===== src/rtl/balance_mlp_seq.sv =====
// Time-multiplexed Balance Scale MLP (4-3-3): one shift-only MAC and one accumulator,
// 12 layer-0 steps then 9 layer-1 steps per classification, exact running argmax.
module balance_mlp_seq #(
  parameter int IN_W  = 4,
  parameter int HID_W = 8,
  parameter int ACC_W = 18,
  parameter int CNT_W = 16
) (
  input  logic               clk,
  input  logic               rst,
  input  logic               in_valid,
  output logic               in_ready,
  input  logic [4*IN_W-1:0]  in_data,
  output logic               out_valid,
  input  logic               out_ready,
  output logic [1:0]         out_class,
  output logic               busy,
  output logic [CNT_W-1:0]   done_cnt
);

  typedef enum logic [1:0] {
    IDLE = 2'd0,
    L0   = 2'd1,
    L1   = 2'd2,
    DONE = 2'd3
  } state_t;

  state_t                   state;
  logic [4*IN_W-1:0]        data_q;
  logic [1:0]               idx_a;
  logic [1:0]               idx_b;
  logic signed [ACC_W-1:0]  acc;
  logic [HID_W-1:0]         h0, h1, h2;
  logic [15:0]              best_score;
  logic [1:0]               best_idx;

  logic [HID_W-1:0]         opnd;
  logic [4:0]               wcode;
  logic signed [ACC_W-1:0]  mag;
  logic signed [ACC_W-1:0]  term;
  logic signed [ACC_W-1:0]  sum;
  logic [HID_W-1:0]         h_new;
  logic [15:0]              score;
  logic                     take;

  // Weight code {zero, negate, shift[2:0]}: every weight is 0 or +/-2^shift.
  function automatic logic [4:0] w0_code(input logic [1:0] n, input logic [1:0] i);
    case ({n, i})
      4'b00_00, 4'b00_01, 4'b01_00, 4'b01_01: w0_code = 5'b0_0_110;
      4'b00_10, 4'b00_11, 4'b01_10, 4'b01_11: w0_code = 5'b0_1_110;
      4'b10_00, 4'b10_11:                     w0_code = 5'b0_1_101;
      4'b10_10:                               w0_code = 5'b0_1_010;
      default:                                w0_code = 5'b1_0_000;
    endcase
  endfunction

  function automatic logic [4:0] w1_code(input logic [1:0] o, input logic [1:0] n);
    case ({o, n})
      4'b00_00: w1_code = 5'b0_1_101;
      4'b00_01: w1_code = 5'b0_0_101;
      4'b00_10: w1_code = 5'b0_0_101;
      4'b01_00: w1_code = 5'b0_0_100;
      4'b01_01: w1_code = 5'b0_0_110;
      4'b10_00: w1_code = 5'b0_0_110;
      4'b10_01: w1_code = 5'b0_1_110;
      4'b10_10: w1_code = 5'b0_0_101;
      default:  w1_code = 5'b1_0_000;
    endcase
  endfunction

  function automatic logic signed [ACC_W-1:0] bias0(input logic [1:0] n);
    case (n)
      2'd0:    bias0 = ACC_W'(16);
      2'd1:    bias0 = ACC_W'(1024);
      default: bias0 = ACC_W'(-512);
    endcase
  endfunction

  function automatic logic signed [ACC_W-1:0] bias1(input logic [1:0] o);
    case (o)
      2'd0:    bias1 = ACC_W'(-4096);
      2'd1:    bias1 = ACC_W'(-4096);
      default: bias1 = ACC_W'(4096);
    endcase
  endfunction

  assign in_ready  = (state == IDLE);
  assign busy      = (state != IDLE);
  assign out_valid = (state == DONE);

  always_comb begin
    opnd = '0;
    if (state == L1) begin
      case (idx_b)
        2'd0:    opnd = h0;
        2'd1:    opnd = h1;
        default: opnd = h2;
      endcase
    end else begin
      case (idx_b)
        2'd0:    opnd = HID_W'(data_q[IN_W-1:0]);
        2'd1:    opnd = HID_W'(data_q[2*IN_W-1:IN_W]);
        2'd2:    opnd = HID_W'(data_q[3*IN_W-1:2*IN_W]);
        default: opnd = HID_W'(data_q[4*IN_W-1:3*IN_W]);
      endcase
    end
  end

  always_comb begin
    wcode = (state == L1) ? w1_code(idx_a, idx_b) : w0_code(idx_a, idx_b);
    mag   = signed'(ACC_W'(opnd) << wcode[2:0]);
    term  = '0;
    if (!wcode[4]) begin
      term = wcode[3] ? -mag : mag;
    end
    sum = acc + term;
  end

  always_comb begin
    h_new = '0;
    if (!sum[ACC_W-1]) begin
      if (|sum[ACC_W-1:HID_W+4]) begin
        h_new = '1;
      end else begin
        h_new = sum[HID_W+3:4];
      end
    end
    score = sum[ACC_W-1] ? '0 : sum[15:0];
    take  = (idx_a == 2'd0) || (score > best_score);
  end

  always_ff @(posedge clk) begin
    if (rst) begin
      state      <= IDLE;
      data_q     <= '0;
      idx_a      <= '0;
      idx_b      <= '0;
      acc        <= '0;
      h0         <= '0;
      h1         <= '0;
      h2         <= '0;
      best_score <= '0;
      best_idx   <= '0;
      out_class  <= '0;
      done_cnt   <= '0;
    end else begin
      case (state)
        IDLE: begin
          if (in_valid) begin
            data_q <= in_data;
            idx_a  <= '0;
            idx_b  <= '0;
            acc    <= bias0(2'd0);
            state  <= L0;
          end
        end
        L0: begin
          if (idx_b == 2'd3) begin
            case (idx_a)
              2'd0:    h0 <= h_new;
              2'd1:    h1 <= h_new;
              default: h2 <= h_new;
            endcase
            idx_b <= '0;
            if (idx_a == 2'd2) begin
              idx_a <= '0;
              acc   <= bias1(2'd0);
              state <= L1;
            end else begin
              idx_a <= idx_a + 2'd1;
              acc   <= bias0(idx_a + 2'd1);
            end
          end else begin
            acc   <= sum;
            idx_b <= idx_b + 2'd1;
          end
        end
        L1: begin
          if (idx_b == 2'd2) begin
            if (take) begin
              best_score <= score;
              best_idx   <= idx_a;
            end
            idx_b <= '0;
            if (idx_a == 2'd2) begin
              // final compare is folded in here so the result lands on the same edge
              out_class <= take ? idx_a : best_idx;
              idx_a     <= '0;
              state     <= DONE;
            end else begin
              idx_a <= idx_a + 2'd1;
              acc   <= bias1(idx_a + 2'd1);
            end
          end else begin
            acc   <= sum;
            idx_b <= idx_b + 2'd1;
          end
        end
        DONE: begin
          if (out_ready) begin
            done_cnt <= done_cnt + CNT_W'(1);
            state    <= IDLE;
          end
        end
        default: state <= IDLE;
      endcase
    end
  end

endmodule

===== config.mk =====
export PLATFORM = asap7
export DESIGN_NAME = balance_mlp_seq
export DESIGN_NICKNAME = d
export VERILOG_FILES = /design/src/rtl/balance_mlp_seq.sv
export SDC_FILE = /design/constraint.sdc
export NUM_CORES = 1
export LEC_CHECK = 0
export BUFFER_PORTS_ARGS = -buffer_cell BUFx3_ASAP7_75t_R
export CAP_MARGIN = 20
export CELL_PAD_IN_SITES_DETAIL_PLACEMENT = 0
export CELL_PAD_IN_SITES_GLOBAL_PLACEMENT = 1
export CORE_MARGIN = 3
export CORE_UTILIZATION = 50
export CORNER = TC
export DETAILED_ROUTE_END_ITERATION = 16
export GPL_TIMING_DRIVEN = 0
export HOLD_SLACK_MARGIN = 12.0
export MAX_ROUTING_LAYER = M5
export PLACE_DENSITY = 0.93
export SLEW_MARGIN = 15
export SYNTH_ARGS = -nofsm -noshare
export SYNTH_HDL_FRONTEND = slang
export SYNTH_SLANG_ARGS = --single-unit

===== constraint.sdc =====
# times in ps, capacitances in fF
create_clock -name clk -period 1510 [get_ports clk]
set_input_delay 151 -clock clk [delete_from_list [all_inputs] [get_ports clk]]
set_output_delay 151 -clock clk [all_outputs]
set_load 2 [all_outputs]

# Yosys cells after proc, flatten, opt, wreduce, memory -nomap -nowiden

Memory sizes are Yosys's and may differ from the RTL's.
Cells that the tools add are included.

Register bits: 100
ROM bits: 160
Output and inout bits: 21
Logic and storage cells: 93
Memories kept: 2

Add/sub/neg operators: 5
Order comparisons: 1
Equal/unequal tests: 16
Shift operators: 1
Mux-type cells: 33
Bitwise gates (word level): 1
Reduce and logical (&&, ||, !) cells: 22

Memory list:

| name             | words | width | rd ports | clocked after memory_dff | wr ports | RTL line | source |
|---|---|---|---|---|---|---|---|
| (name not given) | 16    | 5     | 1        | 0                        | 0        | 58       | `case ({o, n})` |
| (name not given) | 16    | 5     | 1        | 0                        | 0        | 48       | `case ({n, i})` |

Operator list:

| cell                                                             | count |
|---|---|
| 18-bit two-way mux                                               | 8 |
| 18-bit one-hot mux with 3 select lines                           | 1 |
| 18-bit one-hot mux with 2 select lines                           | 1 |
| 2-bit two-way mux                                                | 13 |
| 8-bit two-way mux                                                | 3 |
| 18-bit adder                                                     | 1 |
| 18-bit negation                                                  | 1 |
| 3-bit AND reduction                                              | 6 |
| 8-bit by 3-bit << shifter with 18-bit output                     | 1 |
| 16-bit by 1-bit adder with 16-bit output (second input constant) | 1 |
| 16-bit greater-than comparator                                   | 1 |
| 16-bit two-way mux                                               | 1 |
| 8-bit one-hot mux with 2 select lines                            | 1 |
| 2-bit one-hot mux with 3 select lines                            | 2 |
| 4-bit one-hot mux with 3 select lines                            | 1 |
| 2-bit == test (second input constant)                            | 5 |
| 2-bit by 1-bit == test with 1-bit output (second input constant) | 4 |
| 2-bit logical NOT                                                | 4 |
| 2-bit one-hot mux with 4 select lines                            | 1 |
| 2-bit AND reduction                                              | 4 |
| 2-bit by 1-bit != test with 1-bit output (second input constant) | 3 |
| 2-bit != test (second input constant)                            | 3 |
| 6-bit AND reduction                                              | 1 |
| 6-bit OR reduction                                               | 1 |
| other kinds (9)                                                  | 11 |

# Depth between registers and ports, before layout

Gate-level depths: netlist of run 1.

Word-level depth: 12
Gate-level depth with buffers: 28
Gate-level depth less buffers: 25

# Least setup slack after synthesis of run 1

OpenSTA, ideal clock, no wires.

Path type: reg-to-reg
From: register state[0]
To: register best_score[4]
Setup time: 20.1 ps
Data arrival time: 839.1 ps
Path slack: 650.8 ps
Stages on the path, launching flop included: 27
Buffers on the path: 6
Period minus slack after synthesis: 859.2 ps
Path through: DFFHQNx1 -> INVx3 -> OR3x2 -> AO21x1 -> BUFx6f -> AO21x1 -> AO32x1 -> BUFx3 -> OR3x1 -> OA21x2 -> BUFx3 -> OR3x1 -> XNOR2x2 -> NOR2x1 -> OA211x2 -> AO21x1 -> AO221x1 -> BUFx6f -> OR3x2 -> BUFx6f -> AO32x1 -> AO32x1 -> AOI221x1 -> OA31x2 -> AO211x2 -> BUFx3 -> OA211x2

Longest elaborated chain between the ends: 11
Elaborated cells on any way between the ends: 12

RTL lines:

| item                                                          | RTL line     | source |
|---|---|---|
| start, declared                                               | 28           | `state_t state;` |
| start signal, assigned                                        | 134          | `state <= IDLE;` |
| start signal, assigned                                        | 154          | `state <= L0;` |
| start signal, assigned                                        | 168          | `state <= L1;` |
| 2-bit == test *                                               | 93, 110, 147 |  |
| 8-bit two-way mux / 5-bit two-way mux (equally long branches) | 93, 110      |  |
| 8-bit by 3-bit << shifter with 18-bit output                  | 111          | `mag = signed'(ACC_W'(opnd) << wcode[2:0]);` |
| 18-bit negation                                               | 114          | `term = wcode[3] ? -mag : mag;` |
| 18-bit two-way mux                                            | 114          |  |
| 18-bit two-way mux                                            | 113          | `if (!wcode[4]) begin` |
| 18-bit adder                                                  | 116          | `sum = acc + term;` |
| 16-bit two-way mux                                            | 128          | `score = sum[ACC_W-1] ? '0 : sum[15:0];` |
| 16-bit greater-than comparator                                | 129          | `take = (idx_a == 2'd0) \|\| (score > best_score);` |
| 1-bit logical OR                                              | 129          |  |
| 3-bit AND reduction (no source line)                          | n/a          |  |
| end signal, assigned                                          | 181          | `best_score <= score;` |
| end, declared                                                 | 34           | `logic [15:0] best_score;` |

Mark *: on every way between the ends. The rest lies on a longest branch, timed or not.
A chain may end at the register's enable or synchronous reset.

# Final worst setup path of run 1

From: register state[0]
To: register best_score[5]

Same word-level chain as after synthesis.

==> results of run 1 <==
[cell type report]
type	instances	area share (%)
inverters	78	2.79
flip-flops and latches	100	23.2
clock inverters	5	0.903
multi-input cells	715	62.7
plain buffers	56	3.97
clock buffers	11	1.24
repair buffers	39	2.71
well taps	110	2.55
[placed cells by master, fill, tap and decap left out, types with 11 or more instances in the layout]
master,netlist,final
OA211x2,88,88
XOR2x2,14,14
AND2x2,55,55
NOR2x1,31,31
OAI21x1,23,23
OR2x2,11,11
OR3x1,44,44
NAND2x1,99,99
MAJx2,13,13
DFFHQNx1,100,100
AOI21x1,25,25
XNOR2x2,32,32
OA21x2,35,35
AO32x1,12,12
BUFx2,37,37
OA31x2,14,14
BUFx6f,11,11
AND3x1,46,46
AND4x1,13,13
OR4x1,13,13
BUFx3,8,47
INVx1,74,74
AO21x1,78,78
[registers in the layout, summed over array words and instances, names as in the netlist]
| name | cells |
|---|---|
| data_q | 16 |
| state | 2 |
| best_idx | 2 |
| idx_b | 2 |
| h0 | 8 |
| best_score | 16 |
| out_class | 2 |
| idx_a | 2 |
| done_cnt | 16 |
| h2 | 8 |
| h1 | 8 |
| acc | 18 |
[per-stage QoR]
step | util [%] | hold WS (ps) | area [um^2]
after floorplan | - | 58.9 | 117
final | 55.7 | 62.1 | 126
after global routing | 55.7 | 66.0 | 126
after global placement | 54.5 | 61.7 | 123
after CTS | 55.7 | 62.3 | 126
after detailed placement | 54.5 | 62.5 | 123
[cells in the mapped netlist, types with 14 or more instances]
| cell | n |
|---|---|
| DFFHQNx1 | 100 |
| NAND2x1 | 99 |
| OA211x2 | 88 |
| AO21x1 | 78 |
| INVx1 | 74 |
| AND2x2 | 55 |
| AND3x1 | 46 |
| OR3x1 | 44 |
| BUFx2 | 37 |
| OA21x2 | 35 |
| XNOR2x2 | 32 |
| NOR2x1 | 31 |
| AOI21x1 | 25 |
| OAI21x1 | 23 |
| OA31x2 | 14 |
| XOR2x2 | 14 |
[cells by family (layout without fill, tap and decap cells)]
kind of cell	Yosys count	in the layout	synth area share (%)
buffers and inverters	134	189	7.30
and+or+nand+nor	329	329	25.9
DFF	100	100	25.0
adders and majority gates	14	14	1.64
xor gates and xnor gates	47	47	6.47
AOI/OAI and AO/OA	325	325	33.7
[critical path: cells and delay by family (launching register included)]
| family | cells | cell delay [ps] |
|---|---|---|
| simple gates | 6 | 212 |
| flops | 1 | 74 |
| xor+xnor | 1 | 38 |
| buf+inv | 6 | 177 |
| compound gates | 12 | 409 |
[routing by layer]
metal	routed length (um)	track usage (%)	vias to the layer above
M7	0	-	-
M5	38	1.05	0
M6	0	-	0
M3	1270	13.4	503
M2	1020	15.5	4880
M4	303	2.40	41
M1	-	-	3511
[power by group through the flow]
stage / Sequential [mW] / Combinational [mW] / Clock (mW)
2_1_floorplan: 0.0850 / 0.0564 / 0
3_3_place_gp: 0.0852 / 0.0653 / 0
3_5_place_dp: 0.0852 / 0.0654 / 0
4_1_cts: 0.0817 / 0.0657 / 0.0530
5_1_grt: 0.0818 / 0.0685 / 0.0554
6_report: 0.0817 / 0.0659 / 0.0529
[worst paths after layout]
kind | from | cells after the start | endpoint | slack [ps]
worst max-delay path | state[0]$_SDFFE_PP0P_ | 25 | best_score[5]$_SDFFE_PP0P_ | 575
worst min-delay path | best_idx[0]$_SDFFE_PP0P_ | 1 | best_idx[0]$_SDFFE_PP0P_ | 62
worst max register to register | state[0]$_SDFFE_PP0P_ | 25 | best_score[5]$_SDFFE_PP0P_ | 575
worst min register to register | best_idx[0]$_SDFFE_PP0P_ | 1 | best_idx[0]$_SDFFE_PP0P_ | 62
==> summary.md, run 1 <==
| Metric | Value |
|---|---|
| Worst-margin pin slew | `~110 ps` |
| Final net count | `1020` |
| Fin. Hold Viols | `0` |
| Clock share of power | `26.4%` |
| I/O Buffers | `39` |
| Mean Syn Cell Area | `between 0.1 and 0.15 um^2` |
| Clock latency on the worst-skew pair | `69 ps` |
| Required time of the critical path | `1568 ps` |
| Peak supply drop | `0.679 mV` |
| Ranking of synthesized cells by area | `DFFHQNx1 (25%), OA211x2 (8.8%), NAND2x1 (7.4%)` |
| Ys Warns | `1` |
| Post-Synthesis Net Count | `970` |
| NetSw | `0.0673 mW` |
| Tightest Hold Check Type | `reg2reg` |
| Status | `finished, final reports clean` |
| ANT nets after route | `0` |
| Grt ovf | `0` |
| RSZ-0062 raised after global routing | `no` |
| Setup TNS | `0 ps` |
| Layout area overhead | `7.99%` |
| Vias in the first global route | `7775` |
| Vias per cell | `8.02` |
| Post-Layout Cell Count | `1114` |
| Crit. End Element | `register` |
| Crit path arrival time | `roughly 990 ps` |
| Total setup buffers inserted after CTS | `0` |
| Post-synthesis cell type count | `44` |
| Max Cap Viol | `0` |
| Reg area | `between 20 and 30 um^2` |
| Die ar. | `around 450 um^2` |
| Rel. slew slack | `66.0%` |
| Synth Flop Type | `DFFHQNx1` |
| Global-route wire length before repair | `4040 um` |
| Yosys top cell by area | `DFFHQNx1` |
| Post-DR wirelength/cell | `2.36 um` |
| H-tree depth | `3` |
| DRT iter0 DRCs | `242` |
| Switching Fraction | `33.6%` |
| Pleak | `between 100 and 150 nW` |
| Sequential fraction of the synthesis area | `around 25%` |
| Pins Over Slew Limit | `0` |
| DP Cell Count | `between 1000 and 1500` |
| Tcrit/Tclk final | `61.9%` |
| FFs w/ async S/R, synth | `0%` |
| Gate power share | `32.9%` |
| Detailed Routing Iterations Pass 1 | `4` |
| Slowest stage delay, CP | `between 70 and 80 ps` |
| Longest Clk Path Bufs | `2` |
| Fin Clk Skew | `6.07 ps` |
| Clk Tree Root Cell | `BUFx4` |
| Largest net degree at the start of global routing | `19` |
| DRC viols | `0` |
| Cells after synthesis | `between 900 and 1000` |
| CTS tree | `done` |
| Post-CTS Hold Buffers | `0` |
| CP dominant cell by count | `BUFx3` |
| Critical Path Start Type | `register` |
| Crit path max fanout | `10` |
| Footprint of the multi-input gates | `79.0 um^2` |
| Mapped Area | `117 um^2` |
| Ports | `41` |
| Final wirelength | `2630 um` |
| Filler cells | `1244` |
| Tot Pwr | `0.200 mW` |
| Post-CTS sizing | `0` |
| Final setup viols | `0` |
| Vias | `8935` |
| Internal Power | `0.133 mW` |
| Clk pin slew, worst setup/hold paths | `33 ps` |
| Clk sinks | `100` |
| ANT cells | `0` |
| Detailed placement HPWL | `about 2100 um` |
| Num CTS Buffers | `9` |
| Die Y | `21.3 um` |
| # rows | `55` |
| Cell Pwr Density | `about 1600 nW/um^2` |
| Share of cells above drive strength 1 | `39.5%` |
| Slowest cell on the critical path | `DFFHQNx1` |
| GRT Resource Usage Total | `8.70%` |
| Yosys reg bits | `100` |
| Core area | `226 um^2` |
| Share of power burned in registers | `40.7%` |
| Setup slack after layout | `575 ps` |
| Fmax | `around 1100 MHz` |
| Chip width | `between 20 and 25 um` |
| Crit path kind | `reg2reg` |
| Routability congestion estimate | `0.645` |
| Starting Density | `51.6%` |
| Dpl ws | `between 500 and 600 ps` |
| Synth top area share | `25.0%` |
| Fin crit period | `around 940 ps` |
Note: power is estimated with default switching activity, not from simulation.
==> inputs of run 2 (changes only) <==
--- a/config.mk
+++ b/config.mk
@@ -10,13 +10,13 @@
 export CELL_PAD_IN_SITES_DETAIL_PLACEMENT = 0
 export CELL_PAD_IN_SITES_GLOBAL_PLACEMENT = 1
 export CORE_MARGIN = 3
-export CORE_UTILIZATION = 50
+export CORE_UTILIZATION = 45
 export CORNER = TC
 export DETAILED_ROUTE_END_ITERATION = 16
 export GPL_TIMING_DRIVEN = 0
 export HOLD_SLACK_MARGIN = 12.0
 export MAX_ROUTING_LAYER = M5
-export PLACE_DENSITY = 0.93
+export PLACE_DENSITY = 0.89
 export SLEW_MARGIN = 15
 export SYNTH_ARGS = -nofsm -noshare
 export SYNTH_HDL_FRONTEND = slang
==> constraint.sdc (replaced) <==
# times in ps, capacitances in fF
create_clock -name clk -period 820 [get_ports clk]
set_input_delay 82 -clock clk [delete_from_list [all_inputs] [get_ports clk]]
set_output_delay 82 -clock clk [all_outputs]
set_load 2 [all_outputs]
==> run 2 against run 1 <==
Effect of this change:
- the run now ends with setup timing unresolved
- clock skew increased by 2.4 ps
- clock power increased by 100%
- utilization decreased by 3.5 points
- cell count increased by 4.0%
- critical path depth increased by 2
- clock-buffer cell count unchanged
- register-to-register slack got worse by 640 ps
- worst hold slack got worse by 25 ps
- worst setup slack got worse by 640 ps
- die area increased by 7.9%
- fmax increased by 5.1%
- via count increased by 2.8%
- critical path type unchanged
- largest power group unchanged
==> summary.md, run 2 (synthesized netlist as in run 1, its figures left out) <==
| Metric | Value |
|---|---|
| Commonest cells after routing, fill and taps aside | `DFFHQNx1 (100), NAND2x1 (95), OA211x2 (88), BUFx3 (80), AO21x1 (74)` |
| Required time of the critical path | `876 ps (-691 ps)` |
| Clk sinks | `100 (unchanged)` |
| Biggest register | `acc` |
| Fmax | `1120 MHz (+5.1%)` |
| Die ar. | `488 um^2 (+7.9%)` |
| Tot Pwr | `0.387 mW (+93%)` |
| M4 WL | `322 um (+6.3%)` |
| Cell Pwr Density | `2950 nW/um^2 (+85%)` |
| Setup slack after layout | `-70.1 ps (-645 ps)` |
| Peak supply drop | `1.71 mV (+150%)` |
| DRC viols | `0 (unchanged)` |
| CTS tree | `done` |
| Global-route wire length before repair | `4220 um (+4.3%)` |
| DRT iter0 DRCs | `247 (+2.1%)` |
| Final wirelength | `2730 um (+3.9%)` |
| Violated checks | `setup timing` |
| GRT Resource Usage Total | `8.53% (-0.17 points)` |
| M3 Wirelength | `1330 um (+5.0%)` |
| Tightest Hold Check Type | `in2reg` |
| Crit. End Element | `register` |
| Vias | `9181 (+2.8%)` |
| CP Buf/Inv Count | `3 (-3)` |
| Vias in the first global route | `8112 (+4.3%)` |
| Commonest non-fill, non-tap cell in the layout | `DFFHQNx1` |
| Chip width | `22.1 um (+3.9%)` |
| Final setup viols | `38 (+38)` |
| Max Cap Viol | `0 (unchanged)` |
| Post-Layout Cell Count | `1159 (+4.0%)` |
| ANT cells | `0 (unchanged)` |
| Final net count | `1059 (+3.8%)` |
| Core area | `251 um^2 (+11%)` |
| Crit path arrival time | `946 ps (-47 ps)` |
| Fin crit period | `890 ps (-45.1 ps)` |
| Longest Clk Path Bufs | `2 (unchanged)` |
| Status | `finished, violations left` |
| Starting Density | `46.4% (-5.1 points)` |
| Die Y | `22.1 um (+3.9%)` |
| Slowest cell on the critical path | `DFFHQNx1` |
| I/O Buffers | `39 (unchanged)` |
| Tcrit/Tclk final | `109% (+47 points)` |
| CP dominant cell by count | `OA211x2` |
| Crit path kind | `reg2reg` |
| Grt ovf | `0 (unchanged)` |
| Num CTS Buffers | `9 (unchanged)` |
| Crit path max fanout | `7 (-3)` |
| Fin. Hold Viols | `0 (unchanged)` |
| Critical Path Start Type | `register` |
| # rows | `58 (+5.5%)` |
| Pleak | `138 nW (+8.6%)` |
| H-tree depth | `3 (unchanged)` |
| WL M2 | `1040 um (+2.2%)` |
| Slowest stage delay, CP | `65 ps (-9 ps)` |
| Layout area overhead | `12.3%` |
| Clk Tree Root Cell | `BUFx4` |
| Post-CTS Hold Buffers | `0 (unchanged)` |
| Rel. slew slack | `77.0% (+11 points)` |
| Largest net degree at the start of global routing | `20 (+1)` |
| Post-DR wirelength/cell | `2.36 um (-0.15%)` |
| RSZ-0062 raised after global routing | `yes` |
| Share of cells above drive strength 1 | `43.0% (+3.5 points)` |
| Worst-margin pin slew | `73.6 ps (-35.4 ps)` |
| Routability congestion estimate | `0.641 (-0.62%)` |
| Clock latency on the worst-skew pair | `72 ps (+2 ps)` |
| Ports | `41 (unchanged)` |
| Detailed Routing Iterations Pass 1 | `4 (unchanged)` |
| Detailed placement HPWL | `2120 um (+2.0%)` |
| Finished Core Util | `52.2% (-3.5 points)` |
| Max FFs per register | `18 (unchanged)` |
| DP Cell Count | `1104 (+0.55%)` |
| Clk pin slew, worst setup/hold paths | `34 ps (+2 ps)` |
| Pins Over Slew Limit | `0 (unchanged)` |
| Fin Clk Skew | `8.45 ps (+2.38 ps)` |
| Vias per cell | `7.92 (-1.2%)` |
| Dpl ws | `-97.6 ps (-683 ps)` |
| Cell family with most CP delay | `compound AO/OA/AOI/OAI gates` |
| ANT nets after route | `0 (unchanged)` |
run 2: changes by cell type in the layout (fill, tap and decap cells not counted), moves of 4 or more:
cell     previous run  this run
NAND2x1            99        95
AO21x2              0         4
BUFx3              47        80
NAND2x2             0         4
AO21x1             78        74
AND2x4              0         4
AND2x2             55        51
BUFx6f             11        17
run 2: path summary, 6_finish.rpt:
check / depth (start not counted) / end / slack [ps] / start
max reg2reg: 27 / best_score[0]$_SDFFE_PP0P_ / -70 / idx_b[1]$_SDFFE_PP0P_
max: 27 / best_score[0]$_SDFFE_PP0P_ / -70 / idx_b[1]$_SDFFE_PP0P_
min: 2 / data_q[9]$_SDFFE_PP0P_ / 37 / in_data[9]
min reg2reg: 1 / best_idx[0]$_SDFFE_PP0P_ / 61 / best_idx[0]$_SDFFE_PP0P_
run 2: metrics by stage:
step	hold WS, ps	TNS (ps)	area (um^2)
after floorplan	58.9	-519	117
after global placement	61.1	-2703	124
after detailed placement	61.5	-2806	124
after CTS	34.9	-1076	131
after global routing	32.2	-1807	131
final	36.8	-1255	131
run 2: where the power goes:
part	total, mW	internal (mW)	switching [mW]
logic	0.129	0.0616	0.0673
clock network	0.107	0.0492	0.0581
registers	0.151	0.148	0.00295
run 2: layout make-up:
| cell class | count | area (um^2) |
|---|---|---|
| buffer | 55 | 5.34 |
| tap | 116 | 3.38 |
| clock buffer | 11 | 1.79 |
| sequential | 100 | 29.2 |
| timing repair buffer | 78 | 7.00 |
| clock inverter | 5 | 1.02 |
| multi-input combinational | 716 | 79.8 |
| inverter | 78 | 3.56 |
| fill | 1325 | 120 |
run 2: layer usage:
layer,share of wire [%],global-route usage (%),up-vias
M3,49,13.3,495
M4,12,2.37,36
M5,1.3,0.951,0
M6,0,-,0
M2,38,15.0,5058
M1,-,-,3592
M7,0,-,-
run 2: repair_timing:
| action | in CTS | in global routing |
|---|---|---|
| setup buffers | 31 | 3 |
| gates resized for setup | 18 | 5 |
| pin swaps | 32 | 22 |
| endpoints found under the setup margin | 44 | 44 |
| gates cloned | 6 | 0 |
==> inputs of run 3 (changes only) <==
--- a/config.mk
+++ b/config.mk
@@ -21,3 +21,4 @@
 export SYNTH_ARGS = -nofsm -noshare
 export SYNTH_HDL_FRONTEND = slang
 export SYNTH_SLANG_ARGS = --single-unit
+export TNS_END_PERCENT = 5
==> run 3 against run 2 <==
Effect of this change:
- the flow still finishes with violations (setup timing)
- cell count is 0.52% higher
- design area hardly changed
- die area stayed put
- via count is 1.5% lower
- fmax is 1.5% higher
- largest cell class unchanged
- worst hold slack better by 0.30 ps
- critical path depth is 1 lower
- critical endpoint unchanged
==> summary.md, run 3 (synthesized netlist as in run 1, its figures left out) <==
| Metric | Value |
|---|---|
| Status | `finished, violations left` |
| Violated checks | `setup timing` |
| Crit path kind | `reg2reg` |
| Required time of the critical path | `875 ps (about the same)` |
| Clk Tree Root Cell | `BUFx4` |
| Longest Clk Path Bufs | `2 (unchanged)` |
| Final instance area | `131 um^2 (about the same)` |
| I/O Buffers | `39 (unchanged)` |
| Pins Over Slew Limit | `0 (unchanged)` |
| GRT busiest layer | `M2` |
| Gate power share | `35.5% (+2.2 points)` |
| Post-DR wirelength/cell | `2.35 um (-0.15%)` |
| Post-CTS Hold Buffers | `0 (unchanged)` |
| Fin. Hold Viols | `0 (unchanged)` |
| Reg area | `29.2 um^2 (unchanged)` |
| Dpl cell area | `124 um^2 (about the same)` |
| # rows | `58 (unchanged)` |
| Final setup viols | `34 (-11%)` |
| Fin crit period | `877 ps (-13.3 ps)` |
| Largest net degree at the start of global routing | `18 (-10%)` |
| CTS tree | `done` |
| DRC viols | `0 (unchanged)` |
| Num CTS Buffers | `9 (unchanged)` |
| Share of cells above drive strength 1 | `43.7% (+0.61 points)` |
| Final net count | `1065 (+0.57%)` |
| Critical Path Start Type | `register` |
| Clk pin slew, worst setup/hold paths | `34 ps (about the same)` |
| Dpl ws | `-99.2 ps (-1.58 ps)` |
| Switching Fraction | `33.5% (+0.30 points)` |
| DRT iter0 DRCs | `251 (+1.6%)` |
| Core area | `251 um^2 (unchanged)` |
| M3 Track Usage GR | `13.7% (+0.44 points)` |
| Crit path max fanout | `10 (+3)` |
| Share of power burned in registers | `40.7% (+1.8 points)` |
| Biggest register | `acc` |
| Setup TNS | `-989 ps (+266 ps)` |
| Layout area overhead | `12.5% (about the same)` |
| Vias in the first global route | `8144 (+0.39%)` |
| Finished Core Util | `52.2% (about the same)` |
| Vias | `9041 (-1.5%)` |
| Fmax | `1140 MHz (+1.5%)` |
| Footprint of the multi-input gates | `79.8 um^2 (about the same)` |
| Cell Pwr Density | `2820 nW/um^2 (-4.5%)` |
| Filler cells | `1297 (-2.1%)` |
| Ports | `41 (unchanged)` |
| GRT Resource Usage Total | `8.62% (+0.084 points)` |
| Peak supply drop | `1.27 mV (-26%)` |
| Chip width | `22.1 um (unchanged)` |
| Die ar. | `488 um^2 (unchanged)` |
| Worst r2r path cells | `26 (-3.7%)` |
| Die Y | `22.1 um (unchanged)` |
| Crit. End Element | `register` |
| Clock share of power | `23.7% (-4.0 points)` |
| Rel. slew slack | `73.8% (-3.2 points)` |
| Setup slack after layout | `-56.8 ps (+13.3 ps)` |
| Tcrit/Tclk final | `107% (-1.6 points)` |
| Tightest Hold Check Type | `in2reg` |
| M2 Use GR | `14.9% (-0.10 points)` |
| Worst-margin pin slew | `83.9 ps (+10.3 ps)` |
| ANT cells | `0 (unchanged)` |
| Clk sinks | `100 (unchanged)` |
| ANT nets after route | `0 (unchanged)` |
| NetSw | `0.124 mW (-3.6%)` |
| Internal Power | `0.246 mW (-4.9%)` |
| Fin Clk Skew | `6.08 ps (-2.37 ps)` |
| Commonest non-fill, non-tap cell in the layout | `DFFHQNx1` |
| H-tree depth | `3 (unchanged)` |
| Max Cap Viol | `0 (unchanged)` |
| Pleak | `139 nW (+0.71%)` |
| Vias per cell | `7.76 (-2.0%)` |
| Grt M4 use | `2.34% (-0.032 points)` |
| Hold path depth | `3 (+1)` |
| Global-route wire length before repair | `4230 um (+0.33%)` |
| Final wirelength | `2740 um (+0.37%)` |
| Routability congestion estimate | `0.641 (about the same)` |
| Clock latency on the worst-skew pair | `69 ps (-3 ps)` |
| Crit path arrival time | `932 ps (-15 ps)` |
| Detailed placement HPWL | `2100 um (-0.88%)` |
| Grt ovf | `0 (unchanged)` |
| Max FFs per register | `18 (unchanged)` |
| Detailed Routing Iterations Pass 1 | `4 (unchanged)` |
| RSZ-0062 raised after global routing | `yes` |
| Starting Density | `46.4% (unchanged)` |
| Commonest cells after routing, fill and taps aside | `DFFHQNx1 (100), NAND2x1 (95), OA211x2 (88), BUFx3 (82), INVx1 (73)` |
==> run 3: changes by cell type in the layout (fill, tap and decap cells not counted), moves of 2 or more <==
cell,change
BUFx24,-2
BUFx2,-2
AO21x2,+3
BUFx3,+2
BUFx10,+2
AO21x1,-3
INVx5,-2
BUFx6f,+5
BUFx4f,+2
==> run 3: power by group through the flow <==
| stage | sequential, mW | clock, mW | combinational [mW] |
|---|---|---|---|
| after global routing | 0.151 | 0.0926 | 0.136 |
| after CTS | 0.151 | 0.0883 | 0.130 |
| after detailed placement | 0.157 | 0 | 0.122 |
| final | 0.151 | 0.0878 | 0.131 |
| after floorplan | 0.156 | 0 | 0.105 |
| after global placement | 0.157 | 0 | 0.122 |
==> run 3: through the flow <==
step | total power [mW] | cells | hold WS [ps]
after global routing | 0.379 | 1165 | 35.4
after global placement | 0.279 | 1104 | 60.6
after detailed placement | 0.279 | 1104 | 61.2
after CTS | 0.369 | 1163 | 37.3
final | 0.370 | 1165 | 37.1
after floorplan | 0.261 | 949 | 58.9
==> run 3: repair_timing <==
action / in CTS / in global routing
pin swaps: 51 / 14
cloned: 6 / 0
gates resized for setup: 27 / 6
setup endpoints to repair: 44 / 44
setup buffers: 37 / 3
==> run 3: final timing paths <==
kind                                                from                         end  slack [ps]
worst min register to register  best_idx[1]$_SDFFE_PP0P_    best_idx[1]$_SDFFE_PP0P_          61
worst max register to register     idx_b[1]$_SDFFE_PP0P_  best_score[0]$_SDFFE_PP0P_         -57
worst max-delay path               idx_b[1]$_SDFFE_PP0P_  best_score[0]$_SDFFE_PP0P_         -57
worst min-delay path                                 rst    best_idx[1]$_SDFFE_PP0P_          37
==> run 3: critical path, cell delays in order (launching register included) <==
cell	delay [ps]
DFFHQNx1	63
BUFx6f	28
BUFx4f	28
AND3x1	23
OR4x1	46
OA211x2	45
OA31x2	31
NAND3x2	19
OA21x2	30
FAx1	35
OA211x2	55
AO21x1	21
OR4x1	35
MAJx2	32
AO31x2	25
OA211x2	35
OA21x2	30
XNOR2x2	32
OA31x2	30
AOI221x1	16
OA211x2	44
OA21x2	25
AND4x1	21
AO211x2	36
BUFx6f	27
OR3x1	30
AOI21x1	12
==> run 3: layout make-up <==
cell class | instances | share of cell area [%]
buffer | 55 | 4.19
multi-input combinational | 716 | 60.8
clock inverter | 4 | 0.500
sequential | 100 | 22.2
clock buffer | 12 | 1.07
timing repair buffer | 84 | 5.91
tap | 116 | 2.58
inverter | 78 | 2.69
==> run 3: routing by layer <==
| layer | up-vias | routed length (um) | share of wire [%] |
|---|---|---|---|
| M1 | 3605 | - | - |
| M2 | 4938 | 1020 | 37 |
| M3 | 464 | 1370 | 50 |
| M4 | 34 | 318 | 12 |
| M5 | 0 | 30 | 1.1 |
| M6 | 0 | 0 | 0 |
| M7 | - | 0 | 0 |
